==> src/rtl/if_id_fetch_buffer_pkg.sv <==
// ----------------------------------------------------------------------------
// if_id_fetch_buffer_pkg
// Shared definitions for the IF/ID fetch buffer and the downstream decode and
// ID/EX registers.
//   XLEN         : datapath width
//   NOP_INST     : canonical NOP word (addi x0,x0,0)
//   PC_RESET     : PC value presented when no real instruction is held
//   fetch_beat_t : one fetched {pc, inst} pair
// ----------------------------------------------------------------------------
package if_id_fetch_buffer_pkg;

    localparam int XLEN = 32;

    localparam logic [XLEN-1:0] NOP_INST = 32'h0000_0013;
    localparam logic [XLEN-1:0] PC_RESET = 32'h0000_0000;

    typedef struct packed {
        logic [XLEN-1:0] pc;
        logic [XLEN-1:0] inst;
    } fetch_beat_t;

endpackage

==> src/rtl/if_id_fetch_buffer_ctrl.sv <==
// ----------------------------------------------------------------------------
// if_id_fetch_buffer_ctrl
// Occupancy and pointer control for the IF/ID fetch buffer.
//   CLK, RESET   : clock, synchronous active-high reset
//   i_in_valid   : fetch stage offers a beat
//   i_stall      : decode cannot consume this cycle
//   i_flush      : discard everything held and offered
//   o_in_ready   : buffer can accept a beat (registered count only)
//   o_out_valid  : head entry holds a real instruction
//   o_push       : write the offered beat at o_wr_ptr this cycle
//   o_wr_ptr     : write pointer
//   o_rd_ptr     : read pointer (head entry)
//
// Handshake: a beat transfers on a rising edge where valid && ready are both
// high; ready never depends on valid, stall or flush in the same cycle, and a
// flush (or reset) cancels any transfer that would otherwise happen.
// ----------------------------------------------------------------------------
module if_id_fetch_buffer_ctrl #(
    parameter int DEPTH = 2,
    parameter int PTR_W = $clog2(DEPTH)
) (
    input  logic             CLK,
    input  logic             RESET,
    input  logic             i_in_valid,
    input  logic             i_stall,
    input  logic             i_flush,
    output logic             o_in_ready,
    output logic             o_out_valid,
    output logic             o_push,
    output logic [PTR_W-1:0] o_wr_ptr,
    output logic [PTR_W-1:0] o_rd_ptr
);

    localparam logic [PTR_W:0] FULL_CNT = (PTR_W+1)'(DEPTH);

    logic [PTR_W:0]   r_count;
    logic [PTR_W-1:0] r_wr_ptr;
    logic [PTR_W-1:0] r_rd_ptr;
    logic             w_pop;

    // Ready is a pure function of registered occupancy. When full, a pop in
    // the same cycle does not reopen the input; the one-cycle bubble is the
    // price of keeping stall off the ready path.
    assign o_in_ready  = (r_count != FULL_CNT);
    assign o_out_valid = (r_count != '0);

    assign o_push = i_in_valid && o_in_ready && !i_flush && !RESET;
    assign w_pop  = o_out_valid && !i_stall && !i_flush;

    // DEPTH is a power of two, so natural pointer wrap is modulo DEPTH.
    always_ff @(posedge CLK) begin
        if (RESET || i_flush) begin
            r_count  <= '0;
            r_wr_ptr <= '0;
            r_rd_ptr <= '0;
        end else begin
            if (o_push) r_wr_ptr <= r_wr_ptr + 1'b1;
            if (w_pop)  r_rd_ptr <= r_rd_ptr + 1'b1;
            unique case ({o_push, w_pop})
                2'b10:   r_count <= r_count + 1'b1;
                2'b01:   r_count <= r_count - 1'b1;
                default: r_count <= r_count;
            endcase
        end
    end

    assign o_wr_ptr = r_wr_ptr;
    assign o_rd_ptr = r_rd_ptr;

endmodule

==> src/rtl/if_id_fetch_buffer.sv <==
// ----------------------------------------------------------------------------
// if_id_fetch_buffer
// Elastic {PC, instruction} buffer between instruction memory and decode.
// Holds up to DEPTH (2 or 4) beats in strict FIFO order and presents a NOP
// with PC 0 whenever nothing valid is held.
//   CLK, RESET          : clock, synchronous active-high reset
//   IN_VALID/IN_INST/IN_PC : beat offered by the fetch stage
//   IN_READY            : buffer accepts a beat this cycle
//   STALL               : decode cannot consume this cycle
//   FLUSH               : taken branch/jump, drop held and offered beats
//   OUT_VALID/OUT_INST/OUT_PC : head beat (NOP_INST / 0 when empty)
// Outputs come only from registered state; there is no empty-buffer bypass.
// ----------------------------------------------------------------------------
module if_id_fetch_buffer
    import if_id_fetch_buffer_pkg::*;
#(
    parameter int              DEPTH      = 2,
    parameter logic [XLEN-1:0] P_NOP_INST = NOP_INST
) (
    input  logic            CLK,
    input  logic            RESET,
    input  logic            IN_VALID,
    input  logic [XLEN-1:0] IN_INST,
    input  logic [XLEN-1:0] IN_PC,
    output logic            IN_READY,
    input  logic            STALL,
    input  logic            FLUSH,
    output logic            OUT_VALID,
    output logic [XLEN-1:0] OUT_INST,
    output logic [XLEN-1:0] OUT_PC
);

    localparam int PTR_W = $clog2(DEPTH);

    logic             w_push;
    logic [PTR_W-1:0] w_wr_ptr;
    logic [PTR_W-1:0] w_rd_ptr;
    fetch_beat_t      w_head;

    // Storage is deliberately not reset; occupancy masks stale entries.
    fetch_beat_t      r_mem [DEPTH];

    if_id_fetch_buffer_ctrl #(
        .DEPTH (DEPTH),
        .PTR_W (PTR_W)
    ) u_ctrl (
        .CLK         (CLK),
        .RESET       (RESET),
        .i_in_valid  (IN_VALID),
        .i_stall     (STALL),
        .i_flush     (FLUSH),
        .o_in_ready  (IN_READY),
        .o_out_valid (OUT_VALID),
        .o_push      (w_push),
        .o_wr_ptr    (w_wr_ptr),
        .o_rd_ptr    (w_rd_ptr)
    );

    // IN_INST/IN_PC are only sampled on an accepted beat, so X on the bus
    // while IN_VALID is low never reaches the array.
    always_ff @(posedge CLK) begin
        if (w_push) begin
            r_mem[w_wr_ptr] <= '{pc: IN_PC, inst: IN_INST};
        end
    end

    assign w_head = r_mem[w_rd_ptr];

    // Empty buffer shows a harmless ADDI so decode and the immediate path
    // never act on stale storage.
    assign OUT_INST = OUT_VALID ? w_head.inst : P_NOP_INST;
    assign OUT_PC   = OUT_VALID ? w_head.pc   : PC_RESET;

endmodule

==> config.mk <==
export PLATFORM = asap7
export DESIGN_NAME = if_id_fetch_buffer
export DESIGN_NICKNAME = d
export VERILOG_FILES = /design/src/rtl/if_id_fetch_buffer_pkg.sv /design/src/rtl/if_id_fetch_buffer_ctrl.sv /design/src/rtl/if_id_fetch_buffer.sv
export SDC_FILE = /design/constraint.sdc
export NUM_CORES = 1
export LEC_CHECK = 0
export BUFFER_PORTS_ARGS = -buffer_cell BUFx3_ASAP7_75t_R
export CAP_MARGIN = 0
export CELL_PAD_IN_SITES_DETAIL_PLACEMENT = 2
export CELL_PAD_IN_SITES_GLOBAL_PLACEMENT = 2
export CORE_UTILIZATION = 39
export CORNER = WC
export CTS_CLUSTER_DIAMETER = 40
export CTS_CLUSTER_SIZE = 28
export DETAILED_ROUTE_END_ITERATION = 12
export GPL_ROUTABILITY_DRIVEN = 0
export PLACE_DENSITY = 0.91
export SLEW_MARGIN = 25
export SYNTH_ARGS = -nofsm -noshare
export SYNTH_HDL_FRONTEND = slang
export SYNTH_HIERARCHICAL = 1
export SYNTH_MINIMUM_KEEP_SIZE = 0
export SYNTH_SLANG_ARGS = --single-unit
==> constraint.sdc <==
# times in ps, capacitances in fF
create_clock -name CLK -period 650 [get_ports CLK]
set_input_delay 130 -clock CLK [delete_from_list [all_inputs] [get_ports CLK]]
set_output_delay 130 -clock CLK [all_outputs]
set_load 10 [all_outputs]
; Word level (Yosys, flattened, before mapping)
; Memories as Yosys holds them, arrays and structs flattened. A register that Yosys moved wholly into a read port is not among the register bits.
; Index checks and enable logic that the tools add are counted.
[word_totals]
register_bits = 4
ramBits = 128
out_inout_bits = 66
mem_count = 1
[op_classes]
add_sub_neg = 4
n_eq_ne = 3
muxes = 7
reduce_logical = 11
[memory_table]
columns = memory, depth, word_bits, rd, rd_ports_with_merged_regs, write_ports, line_no
row1 = r_mem, 2, 64, 1, 1, 1, if_id_fetch_buffer.sv:41  ; fetch_beat_t r_mem [DEPTH];
[op_table]
columns = op, n
row1 = $mux W32, 2
row2 = $logic_and A1 B1 Y1, 5
row3 = $mux W1, 4
row4 = $pmux W2 S2, 1
row5 = $reduce_bool A2 Y1, 2
row6 = $logic_not A1 Y1, 3
row7 = $add A1 B1 Y1 const B, 2
row8 = $add A2 B1 Y2 const B, 1
row9 = $eq A2 B1 Y1 const B, 1
row10 = $eq A2 B2 Y1 const B, 1
row11 = $ne A2 B2 Y1 const B, 1
row12 = $sub A2 B1 Y2 const B, 1
row13 = $logic_or A1 B1 Y1, 1

; Longest topological paths before layout
; Gate-level depths: netlist (run 1).
[depth]
ltp_word = 6
mapped_depth = 8
ltp_nobuf = 6

; Cells and area by module
; The synthesis (run 1) kept the hierarchy.
[modules_own_cells]
columns = mod, instances, cells_per_inst, area_per_inst_um2
row1 = if_id_fetch_buffer, 1, 699, 87.684
row2 = if_id_fetch_buffer_ctrl, 1, 30, 3.543

; Least setup slack after synthesis (run 1)
; No wires, ideal clock.
[synth_path]
kind = register -> output
from = reg u_ctrl.r_count[0]
to = out OUT_PC[10]
t_arrival_ps = 428.8
path_slack_ps = 91.2
stages_incl_launch_ff = 6
path_buffers = 3
path_cell_list = DFFHQNx1 -> NAND2x1 -> BUFx2 -> BUFx2 -> OA211x2 -> BUFx2
[synth_between]
elab_chain_cells = 2
[synth_lines]
columns = item, line_no
row1 = start: declaration, if_id_fetch_buffer_ctrl.sv:36  ; logic [PTR_W:0] r_count;
row2 = start signal: assignment, if_id_fetch_buffer_ctrl.sv:60  ; 2'b10: r_count <= r_count + 1'b1;
row3 = start signal: assignment, if_id_fetch_buffer_ctrl.sv:61  ; 2'b01: r_count <= r_count - 1'b1;
row4 = start signal: assignment, if_id_fetch_buffer_ctrl.sv:62  ; default: r_count <= r_count;
row5 = $reduce_bool A2 Y1, if_id_fetch_buffer_ctrl.sv:45  ; assign o_out_valid = (r_count != '0);
row6 = net OUT_VALID, if_id_fetch_buffer.sv:28  ; output logic OUT_VALID,
row7 = $mux W32, if_id_fetch_buffer.sv:72  ; assign OUT_PC = OUT_VALID ? w_head.pc : PC_RESET;
row8 = end: declaration, if_id_fetch_buffer.sv:30  ; output logic [XLEN-1:0] OUT_PC
; The timed path passes the listed nets, and every way through them passes these cells.

; Worst setup path after layout (run 1)
[layout_path]
from = reg u_ctrl.r_count[0]
to = out OUT_PC[11]
[layout_between]
elab_chain_cells = 2
[layout_lines]
columns = item, line_no
row1 = $reduce_bool A2 Y1, if_id_fetch_buffer_ctrl.sv:45
row2 = $mux W32, if_id_fetch_buffer.sv:72
; Every way passes these cells.

==> results of run 1 <==
-- area by class of cell --
| type | count | area (sq um) |
|---|---|---|
| Clock buffer | 25 | 4.93 |
| Tap cell | 112 | 3.27 |
| Fill cell | 1466 | 128 |
| Inverter | 72 | 3.30 |
| Clock inverter | 7 | 0.656 |
| Sequential cell | 132 | 38.5 |
| Multi-Input combinational cell | 410 | 38.3 |
| Timing Repair Buffer | 150 | 13.7 |
-- cell families after synthesis --
family,synth area share (%)
buf+inv,15.9
flops,42.2
compound gates,21.4
xor+xnor,0.176
simple gates,20.4
-- flip-flops by register name (all words and copies together), names as in the netlist --
signal,count
r_mem,128
u_ctrl/r_count,2
u_ctrl/o_wr_ptr,1
u_ctrl/o_rd_ptr,1
-- worst paths after layout --
kind | end | start | slack (ps) | depth (start not counted)
hold / removal | r_mem[1][8] | IN_INST[8] | 38 | 2
hold reg to reg | r_mem[0][19] | r_mem[0][19] | 97 | 2
setup reg to reg | r_mem[1][18] | u_ctrl/r_count[1] | 142 | 7
setup / recovery | OUT_PC[11] | u_ctrl/r_count[0] | 31 | 4
-- cell usage in the layout, fill, tap and decap left out, drive strengths merged --
master  netlist  layout
AND3         68      68
OA21          5       5
AOI21         1       1
NOR2         62      62
NAND2        72      72
BUF         115     175
AO21        130     130
AND4          1       1
XNOR2         1       1
AND2          6       6
INV          72      79
DFFHQN      132     132
OR3           1       1
OA211        63      63
-- metrics by stage --
| step | setup slack, ps | instance area [sq um] | cells | hold WS, ps |
|---|---|---|---|---|
| floorplan | 91.2 | 91.2 | 729 | 94.4 |
| global placement | 129 | 96.5 | 874 | 96.2 |
| detailed placement | 118 | 97.0 | 876 | 97.1 |
| CTS | 10.9 | 103 | 908 | 35.2 |
| global route | 4.37 | 103 | 908 | 31.3 |
| finish | 30.5 | 103 | 908 | 38.2 |
-- worst register-to-register path: cells and delay by family (launching register included) --
kind | cells | stage delay [ps]
AND/OR/NAND/NOR | 4 | 229
buffers and inverters | 2 | 131
flip-flops | 1 | 101
AO/OA/AOI/OAI | 1 | 37
-- repair_timing --
item,in CTS,in global routing
endpoints found under the setup margin,11,34
setup buffers,0,0
gates resized for setup,2,3
-- power groups by stage --
| stage | sequential, mW | combinational (mW) | clock (mW) |
|---|---|---|---|
| after floorplan | 0.287 | 0.105 | 0 |
| after global placement | 0.289 | 0.119 | 0 |
| after detailed placement | 0.290 | 0.122 | 0 |
| after CTS | 0.284 | 0.123 | 0.209 |
| after global routing | 0.286 | 0.128 | 0.216 |
| final | 0.284 | 0.122 | 0.207 |
-- layer usage --
metal	GRT usage [%]	part of all wire (%)	vias up
M7	0	0	-
M6	0	0	0
M5	2.10	2.9	2
M4	3.05	6.7	74
M3	16.6	50	253
M2	17.2	41	3412
M1	-	-	2452
==> out/results.txt, run 1 <==
leading area contributor after synthesis - DFFHQNx1
data required time of the critical path - 520 ps
area grow syn2layout - 12.5%
DR pass1 iterations - 3
nets - 852
M2 WL - 800 um
Clock Tree Buf Depth - 2
Reg clk slew, reported paths - 24 ps
synthesized flop and latch total - 132
Die W - 17.3 um
post-synth net total - 798
GR Util All Layers - 8.00%
Main synth FF type - DFFHQNx1
status - complete, no violations
hold_buf cts - 0
register area share after synthesis - 42.2%
relative slew slack - 48.3%
GRT overflow - 0
final setup vio count - 0
max_cap viols - 0
Ports - 135
vias - 6193
Synth top area share - 42.2%
static leakage - 1370 nW
Power Internal - 0.446 mW
Yosys warnings - 33
average via count per standard cell - 6.82
NetSw - 0.165 mW
CTS Root Cell - BUFx4
Detailed Route WL - 1970 um
# rows - 56
Netlist Area Pre-Place - 91.2 sq um
M3 wire len - 981 um
Die Area - 299 sq um
WS Path Type - register to output port
cell count after synthesis - 729
Clk pwr share - 33.8%
top post-synthesis cells by area - DFFHQNx1 (42%), AO21x1 (12%), OA211x2 (8.1%)
WL/cell - 2.17 um
Skew-Pair Late Insertion Delay - 122 ps
fin crit share - 95.3%
I/O Buffers - 134
largest net degree at the start of global routing - 65
Initial Util - 39.6%
CP arrival - 489 ps
core area - 230 sq um
Comb pwr share - 19.9%
CP max stage delay - 122 ps
Core Util, Final - 44.6%
Ant. Diodes - 0
Switching Fraction - 27.0%
ys async rst share - 0%
synth unique cells - 23
Commonest cells post-synth - DFFHQNx1 (132), AO21x1 (121), NAND2x1 (70)
Clock Sinks - 132
First DRT Iteration DRCs - 145
share of cells above drive strength 1 - 34.3%
delay-heaviest family, CP - buffers and inverters
Setup crit start kind - register
Worst Path Buf+Inv - 2
M4 routed WL - 133 um
final number of max-transition violations - 0
Avg Inst Size Synth - 0.125 sq um
Power Density - 5970 nW/um^2
Setup TNS - 0 ps
TritonCTS Buffers - 17
ANT nets after route - 0
Hold Vio Cnt, Final - 0
final total power - 0.613 mW
Flop pwr share - 46.3%
vias in the first global route - 6265
first-pass GRT wire length - 3110 um
htree depth - 4
HP Class - primary input to register
clk_skew - 7.26 ps
critical path, cell by cell - NAND2x1, BUFx2, OA211x2, BUFx3
Slew @ Worst Pin - 165 ps
detailed placement HPWL - 1350 um
nature of the critical path endpoint - output port
most frequent cell after synthesis - DFFHQNx1
RSZ-0062 raised after global routing - no
Slowest-stage cell, CP - DFFHQNx2
max frequency - 1610 MHz
CTS tree - built
peak supply drop - 0.00152 V
die span in y - 17.3 um
crit-path max FO - 29
Tmin final - 619 ps
final routed DRC violation total - 0
(Power assumes the default switching activity.)
==> run 2: changes to the inputs <==
--- a/config.mk
+++ b/config.mk
@@ -9,13 +9,13 @@
 export CAP_MARGIN = 0
 export CELL_PAD_IN_SITES_DETAIL_PLACEMENT = 2
 export CELL_PAD_IN_SITES_GLOBAL_PLACEMENT = 2
-export CORE_UTILIZATION = 39
+export CORE_UTILIZATION = 32
 export CORNER = WC
 export CTS_CLUSTER_DIAMETER = 40
 export CTS_CLUSTER_SIZE = 28
 export DETAILED_ROUTE_END_ITERATION = 12
 export GPL_ROUTABILITY_DRIVEN = 0
-export PLACE_DENSITY = 0.91
+export PLACE_DENSITY = 0.8
 export SLEW_MARGIN = 25
 export SYNTH_ARGS = -nofsm -noshare
 export SYNTH_HDL_FRONTEND = slang
==> constraint.sdc (replaced) <==
# times in ps, capacitances in fF
create_clock -name CLK -period 520 [get_ports CLK]
set_input_delay 104 -clock CLK [delete_from_list [all_inputs] [get_ports CLK]]
set_output_delay 104 -clock CLK [all_outputs]
set_load 10 [all_outputs]
==> run 2 against run 1 <==
- the run now ends with setup timing unresolved
- sequential cell count stayed put
- clock skew is 0.13 ps lower
- critical path depth rose by 3
- via count decreased by 0.34%
- combinational power is 31% higher
- non-clock buffer count increased by 11
- setup slack got worse by 36 ps
- core utilization decreased by 6.0 points
==> out/results.txt, run 2 (same netlist as run 1, synthesis figures left out) <==
GR Util All Layers - 7.04% (-0.96 points)
most frequent cells in the layout - DFFHQNx1 (131), AO21x1 (121), BUFx3 (77)
placed insts - 890 (+1.6%)
final number of max-transition violations - 0 (unchanged)
Clock Tree Buf Depth - 2 (unchanged)
TritonCTS Buffers - 17 (unchanged)
Skew-Pair Late Insertion Delay - 121 ps (about the same)
vias - 6172 (-0.34%)
WL/cell - 2.20 um (+1.3%)
share of cells above drive strength 1 - 35.5% (+1.2 points)
Flop pwr share - 45.7% (-0.6 points)
detailed placement HPWL - 1330 um (-1.2%)
Clock Sinks - 132 (unchanged)
Slowest-stage cell, CP - DFFHQNx1
HP Class - primary input to register
static leakage - 1660 nW (+21%)
Ant. Diodes - 0 (unchanged)
WHS - 12.5 ps (-25.7 ps)
hold_buf cts - 0 (unchanged)
Comb pwr share - 20.7% (+0.8 points)
final setup vio count - 26 (+26)
# rows - 62 (+11%)
WS Path Type - register to output port
most common cell after layout, fill and taps aside - DFFHQNx1
First DRT Iteration DRCs - 95 (-34%)
htree depth - 4 (unchanged)
Power Density - 7110 nW/um^2 (+19%)
max frequency - 1900 MHz
Die Area - 357 sq um (+19%)
Clk pwr share - 33.7% (about the same)
final total power - 0.774 mW (+26%)
clk_skew - 7.13 ps (-0.132 ps)
die span in y - 18.9 um (+9.2%)
vias in the first global route - 6111 (-2.5%)
first-pass GRT wire length - 3200 um (+3.1%)
Setup TNS - -39.3 ps (-39.3 ps)
CP arrival - 421 ps (-68 ps)
Switching Fraction - 26.7% (-0.26 points)
CTS tree - built
ANT nets after route - 0 (unchanged)
Initial Util - 32.3% (-7.3 points)
M2 WL - 891 um (+11%)
crit-path max FO - 5 (-83%)
Slew @ Worst Pin - 176 ps (+10.5 ps)
DP Worst Slack - 49.8 ps (-68.6 ps)
critical path, cell by cell - BUFx6f, INVx8, BUFx6f, AND2x2, AO21x1, NAND2x1, BUFx6f
Tmin final - 525 ps
Hold Vio Cnt, Final - 0 (unchanged)
M3 wire len - 952 um (-3.0%)
Reg clk slew, reported paths - 23 ps (about the same)
peak supply drop - 0.00172 V (+13%)
r2r setup slk - 40 ps (-102 ps)
nature of the critical path endpoint - output port
Core Util, Final - 38.6% (-6.0 points)
GRT overflow - 0 (unchanged)
Power Internal - 0.566 mW (+27%)
M4 routed WL - 149 um (+12%)
Layout Cells excl Fill - 933 (+2.8%)
CTS Root Cell - BUFx4
status - finished with violations
data required time of the critical path - 416 ps (-104 ps)
final routed DRC violation total - 0 (unchanged)
CP most frequent cell - BUFx6f
RSZ-0062 raised after global routing - yes
Die W - 18.9 um (+9.2%)
biggest regs - r_mem (128), u_ctrl/r_count (2)
Final WS setup - -5.01 ps (-35.5 ps)
average via count per standard cell - 6.62 (-3.0%)
fin crit share - 101%
Ports - 135 (unchanged)
placed inst area - 97.5 sq um (+0.56%)
I/O Buffers - 134 (unchanged)
largest reg by FF count - r_mem
core area - 282 sq um (+22%)
area grow syn2layout - 19.4%
relative slew slack - 45.0% (-3.3 points)
cell area after layout - 109 sq um (+6.1%)
largest net degree at the start of global routing - 65 (unchanged)
NetSw - 0.207 mW (+25%)
Detailed Route WL - 2050 um (+4.1%)
Setup crit start kind - register
failing checks - setup timing
DR pass1 iterations - 4 (+1)
nets - 866 (+1.6%)
max FFs per register - 128 (unchanged)
max_cap viols - 0 (unchanged)
CP max stage delay - 80 ps (-41 ps)
==> run 2: cell types whose count changed in the layout (fill, tap and decap cells not counted), sizes merged <==
cell and change:
INV +4, BUF +9
==> run 2: worst paths after layout <==
check	start	to	cells past startpoint
min	IN_INST[24]	r_mem[1][24]	2
min reg2reg	r_mem[0][6]	r_mem[0][6]	2
max	u_ctrl/o_rd_ptr	OUT_INST[4]	7
max reg2reg	u_ctrl/r_count[1]	r_mem[0][31]	7
==> run 2: cell type report <==
type,instances,area [sq um]
Clock inverter,8,0.700
Sequential cell,132,38.5
Fill cell,1656,173
Clock buffer,23,4.88
Inverter,72,3.32
Multi-Input combinational cell,410,38.4
Timing Repair Buffer,161,19.2
Timing Repair inverter,3,0.248
Tap cell,124,3.62
==> run 2: power groups by stage <==
stage / sequential [mW] / clock, mW / combinational, mW
floorplan: 0.358 / 0 / 0.131
global placement: 0.360 / 0 / 0.150
detailed placement: 0.361 / 0 / 0.151
CTS: 0.354 / 0.265 / 0.161
global route: 0.356 / 0.273 / 0.168
finish: 0.353 / 0.261 / 0.160
==> run 2: routing by layer <==
metal	track usage [%]	share of wire, %	vias to the layer above
M7	0	0	-
M6	0	0	0
M5	1.81	2.9	0
M4	2.75	7.3	78
M3	13.8	46	266
M2	16.0	43	3349
M1	-	-	2479
==> run 2: worst max-delay path: cells and delay by family (launching register included) <==
kind / cells / cell delay (ps)
AO/OA/AOI/OAI: 1 / 35
buffers and inverters: 4 / 126
flip-flops: 1 / 80
AND/OR/NAND/NOR: 2 / 52
==> run 2: repair_timing <==
item,in CTS,in global routing
gates resized for setup,154,5
setup buffers,6,0
gates cloned,6,0
endpoints found under the setup margin,65,64
pin swaps,11,0
==> run 3: changes to the inputs <==
--- a/config.mk
+++ b/config.mk
@@ -16,6 +16,7 @@
 export DETAILED_ROUTE_END_ITERATION = 12
 export GPL_ROUTABILITY_DRIVEN = 0
 export PLACE_DENSITY = 0.8
+export SKIP_CTS_REPAIR_TIMING = 1
 export SLEW_MARGIN = 25
 export SYNTH_ARGS = -nofsm -noshare
 export SYNTH_HDL_FRONTEND = slang
==> run 3 against run 2 <==
- the run still ends with setup timing unresolved
- wire length increased by 1.2%
- sequential power about the same
- count of clock-buffer cells in the layout stayed put
- total power is 0.12% higher
==> out/results.txt, run 3 (same netlist as run 1, synthesis figures left out) <==
nets - 877 (+1.3%)
average via count per standard cell - 6.59 (-0.41%)
relative slew slack - 46.6% (+1.5 points)
fin crit share - 105% (+3.6 points)
final number of max-transition violations - 0 (unchanged)
Layout Cells excl Fill - 944 (+1.2%)
max frequency - 1840 MHz (-3.4%)
Final WS setup - -23.6 ps (-18.6 ps)
CP arrival - 440 ps (+19 ps)
Clock Sinks - 132 (unchanged)
CTS tree - built
clk_skew - 7.24 ps (+0.106 ps)
Power Internal - 0.566 mW (about the same)
max FFs per register - 128 (unchanged)
detailed placement HPWL - 1330 um (unchanged)
First DRT Iteration DRCs - 98 (+3.2%)
Hold Vio Cnt, Final - 0 (unchanged)
peak supply drop - 0.00171 V (about the same)
failing checks - setup timing
TritonCTS Buffers - 17 (unchanged)
Clk pwr share - 33.6% (about the same)
Ant. Diodes - 0 (unchanged)
largest net degree at the start of global routing - 65 (unchanged)
vias - 6219 (+0.76%)
Tmin final - 544 ps (+18.6 ps)
Ports - 135 (unchanged)
nature of the critical path endpoint - output port
Skew-Pair Late Insertion Delay - 121 ps (about the same)
placed insts - 890 (unchanged)
CTS Root Cell - BUFx4
GRT overflow - 0 (unchanged)
I/O Buffers - 134 (unchanged)
Switching Fraction - 26.8% (+0.058 points)
Power Density - 7050 nW/um^2 (-0.82%)
WS Path Type - register to output port
Slew @ Worst Pin - 171 ps (-4.89 ps)
RSZ-0062 raised after global routing - yes
vias in the first global route - 5964 (-2.4%)
DP Worst Slack - 49.8 ps (unchanged)
WHS - 12.7 ps (+0.175 ps)
Setup TNS - -914 ps (-875 ps)
final setup vio count - 64 (+150%)
HP Class - primary input to register
Initial Util - 32.3% (unchanged)
Flop pwr share - 45.7% (about the same)
Die W - 18.9 um (unchanged)
static leakage - 1690 nW (+1.9%)
biggest regs - r_mem (128), u_ctrl/r_count (2)
ANT nets after route - 0 (unchanged)
share of cells above drive strength 1 - 36.6% (+1.1 points)
htree depth - 4 (unchanged)
most frequent cells in the layout - DFFHQNx1 (131), AO21x1 (121), BUFx3 (85)
crit-path max FO - 5 (unchanged)
status - finished with violations
Die Area - 357 sq um (unchanged)
first-pass GRT wire length - 3030 um (-5.5%)
data required time of the critical path - 416 ps (about the same)
GR Util All Layers - 6.61% (-0.43 points)
most common cell after layout, fill and taps aside - DFFHQNx1
Detailed Route WL - 2080 um (+1.2%)
# rows - 62 (unchanged)
largest reg by FF count - r_mem
DR pass1 iterations - 4 (unchanged)
Setup crit start kind - register
Clock Tree Buf Depth - 2 (unchanged)
max_cap viols - 0 (unchanged)
area grow syn2layout - 20.6%
NetSw - 0.208 mW (+0.34%)
Reg clk slew, reported paths - 23 ps (about the same)
final routed DRC violation total - 0 (unchanged)
core area - 282 sq um (unchanged)
Comb pwr share - 20.7% (about the same)
die span in y - 18.9 um (unchanged)
Core Util, Final - 39.0% (+0.37 points)
WL/cell - 2.20 um (about the same)
run 3: stage by stage:
stage,power (mW),area [sq um]
global route,0.798,110
CTS,0.771,103
finish,0.775,110
detailed placement,0.512,97.5
global placement,0.510,97.5
floorplan,0.490,91.3
run 3: layer usage:
layer  wire length (um)  vias up  track usage [%]
M1                    -     2501                -
M2                  890     3357             15.1
M3                  972      281             12.7
M4                  157       78             2.74
M5                   56        2             1.82
M6                    0        0                0
M7                    0        -                0
run 3: critical path, cell delays in order, from the launching register on:
cell      delay [ps]
DFFHQNx1          98
BUFx6f            44
INVx8             17
BUFx6f            27
BUFx6f            23
NAND2x1           11
OA211x2           57
BUFx6f            38
run 3: path summary, 6_finish.rpt:
path,from,end,slack [ps],cells past startpoint
setup reg to reg,u_ctrl/r_count[1],r_mem[1][4],47,7
hold reg to reg,r_mem[0][6],r_mem[0][6],97,2
setup / recovery,u_ctrl/o_rd_ptr,OUT_INST[2],-24,7
hold / removal,IN_INST[24],r_mem[1][24],13,2
run 3: layout make-up:
type / count / area (sq um)
Fill cell: 1671 / 172
Sequential cell: 132 / 38.5
Clock buffer: 23 / 4.88
Timing Repair Buffer: 171 / 20.1
Inverter: 72 / 3.32
Clock inverter: 8 / 0.700
Tap cell: 124 / 3.62
Timing Repair inverter: 4 / 0.321
Multi-Input combinational cell: 410 / 38.5
run 3: power groups by stage:
stage          sequential (mW)  clock, mW  combinational, mW
6_report                 0.354      0.261              0.161
5_1_grt                  0.357      0.273              0.168
4_1_cts                  0.354      0.265              0.152
3_5_place_dp             0.361          0              0.151
3_3_place_gp             0.360          0              0.150
2_1_floorplan            0.358          0              0.131
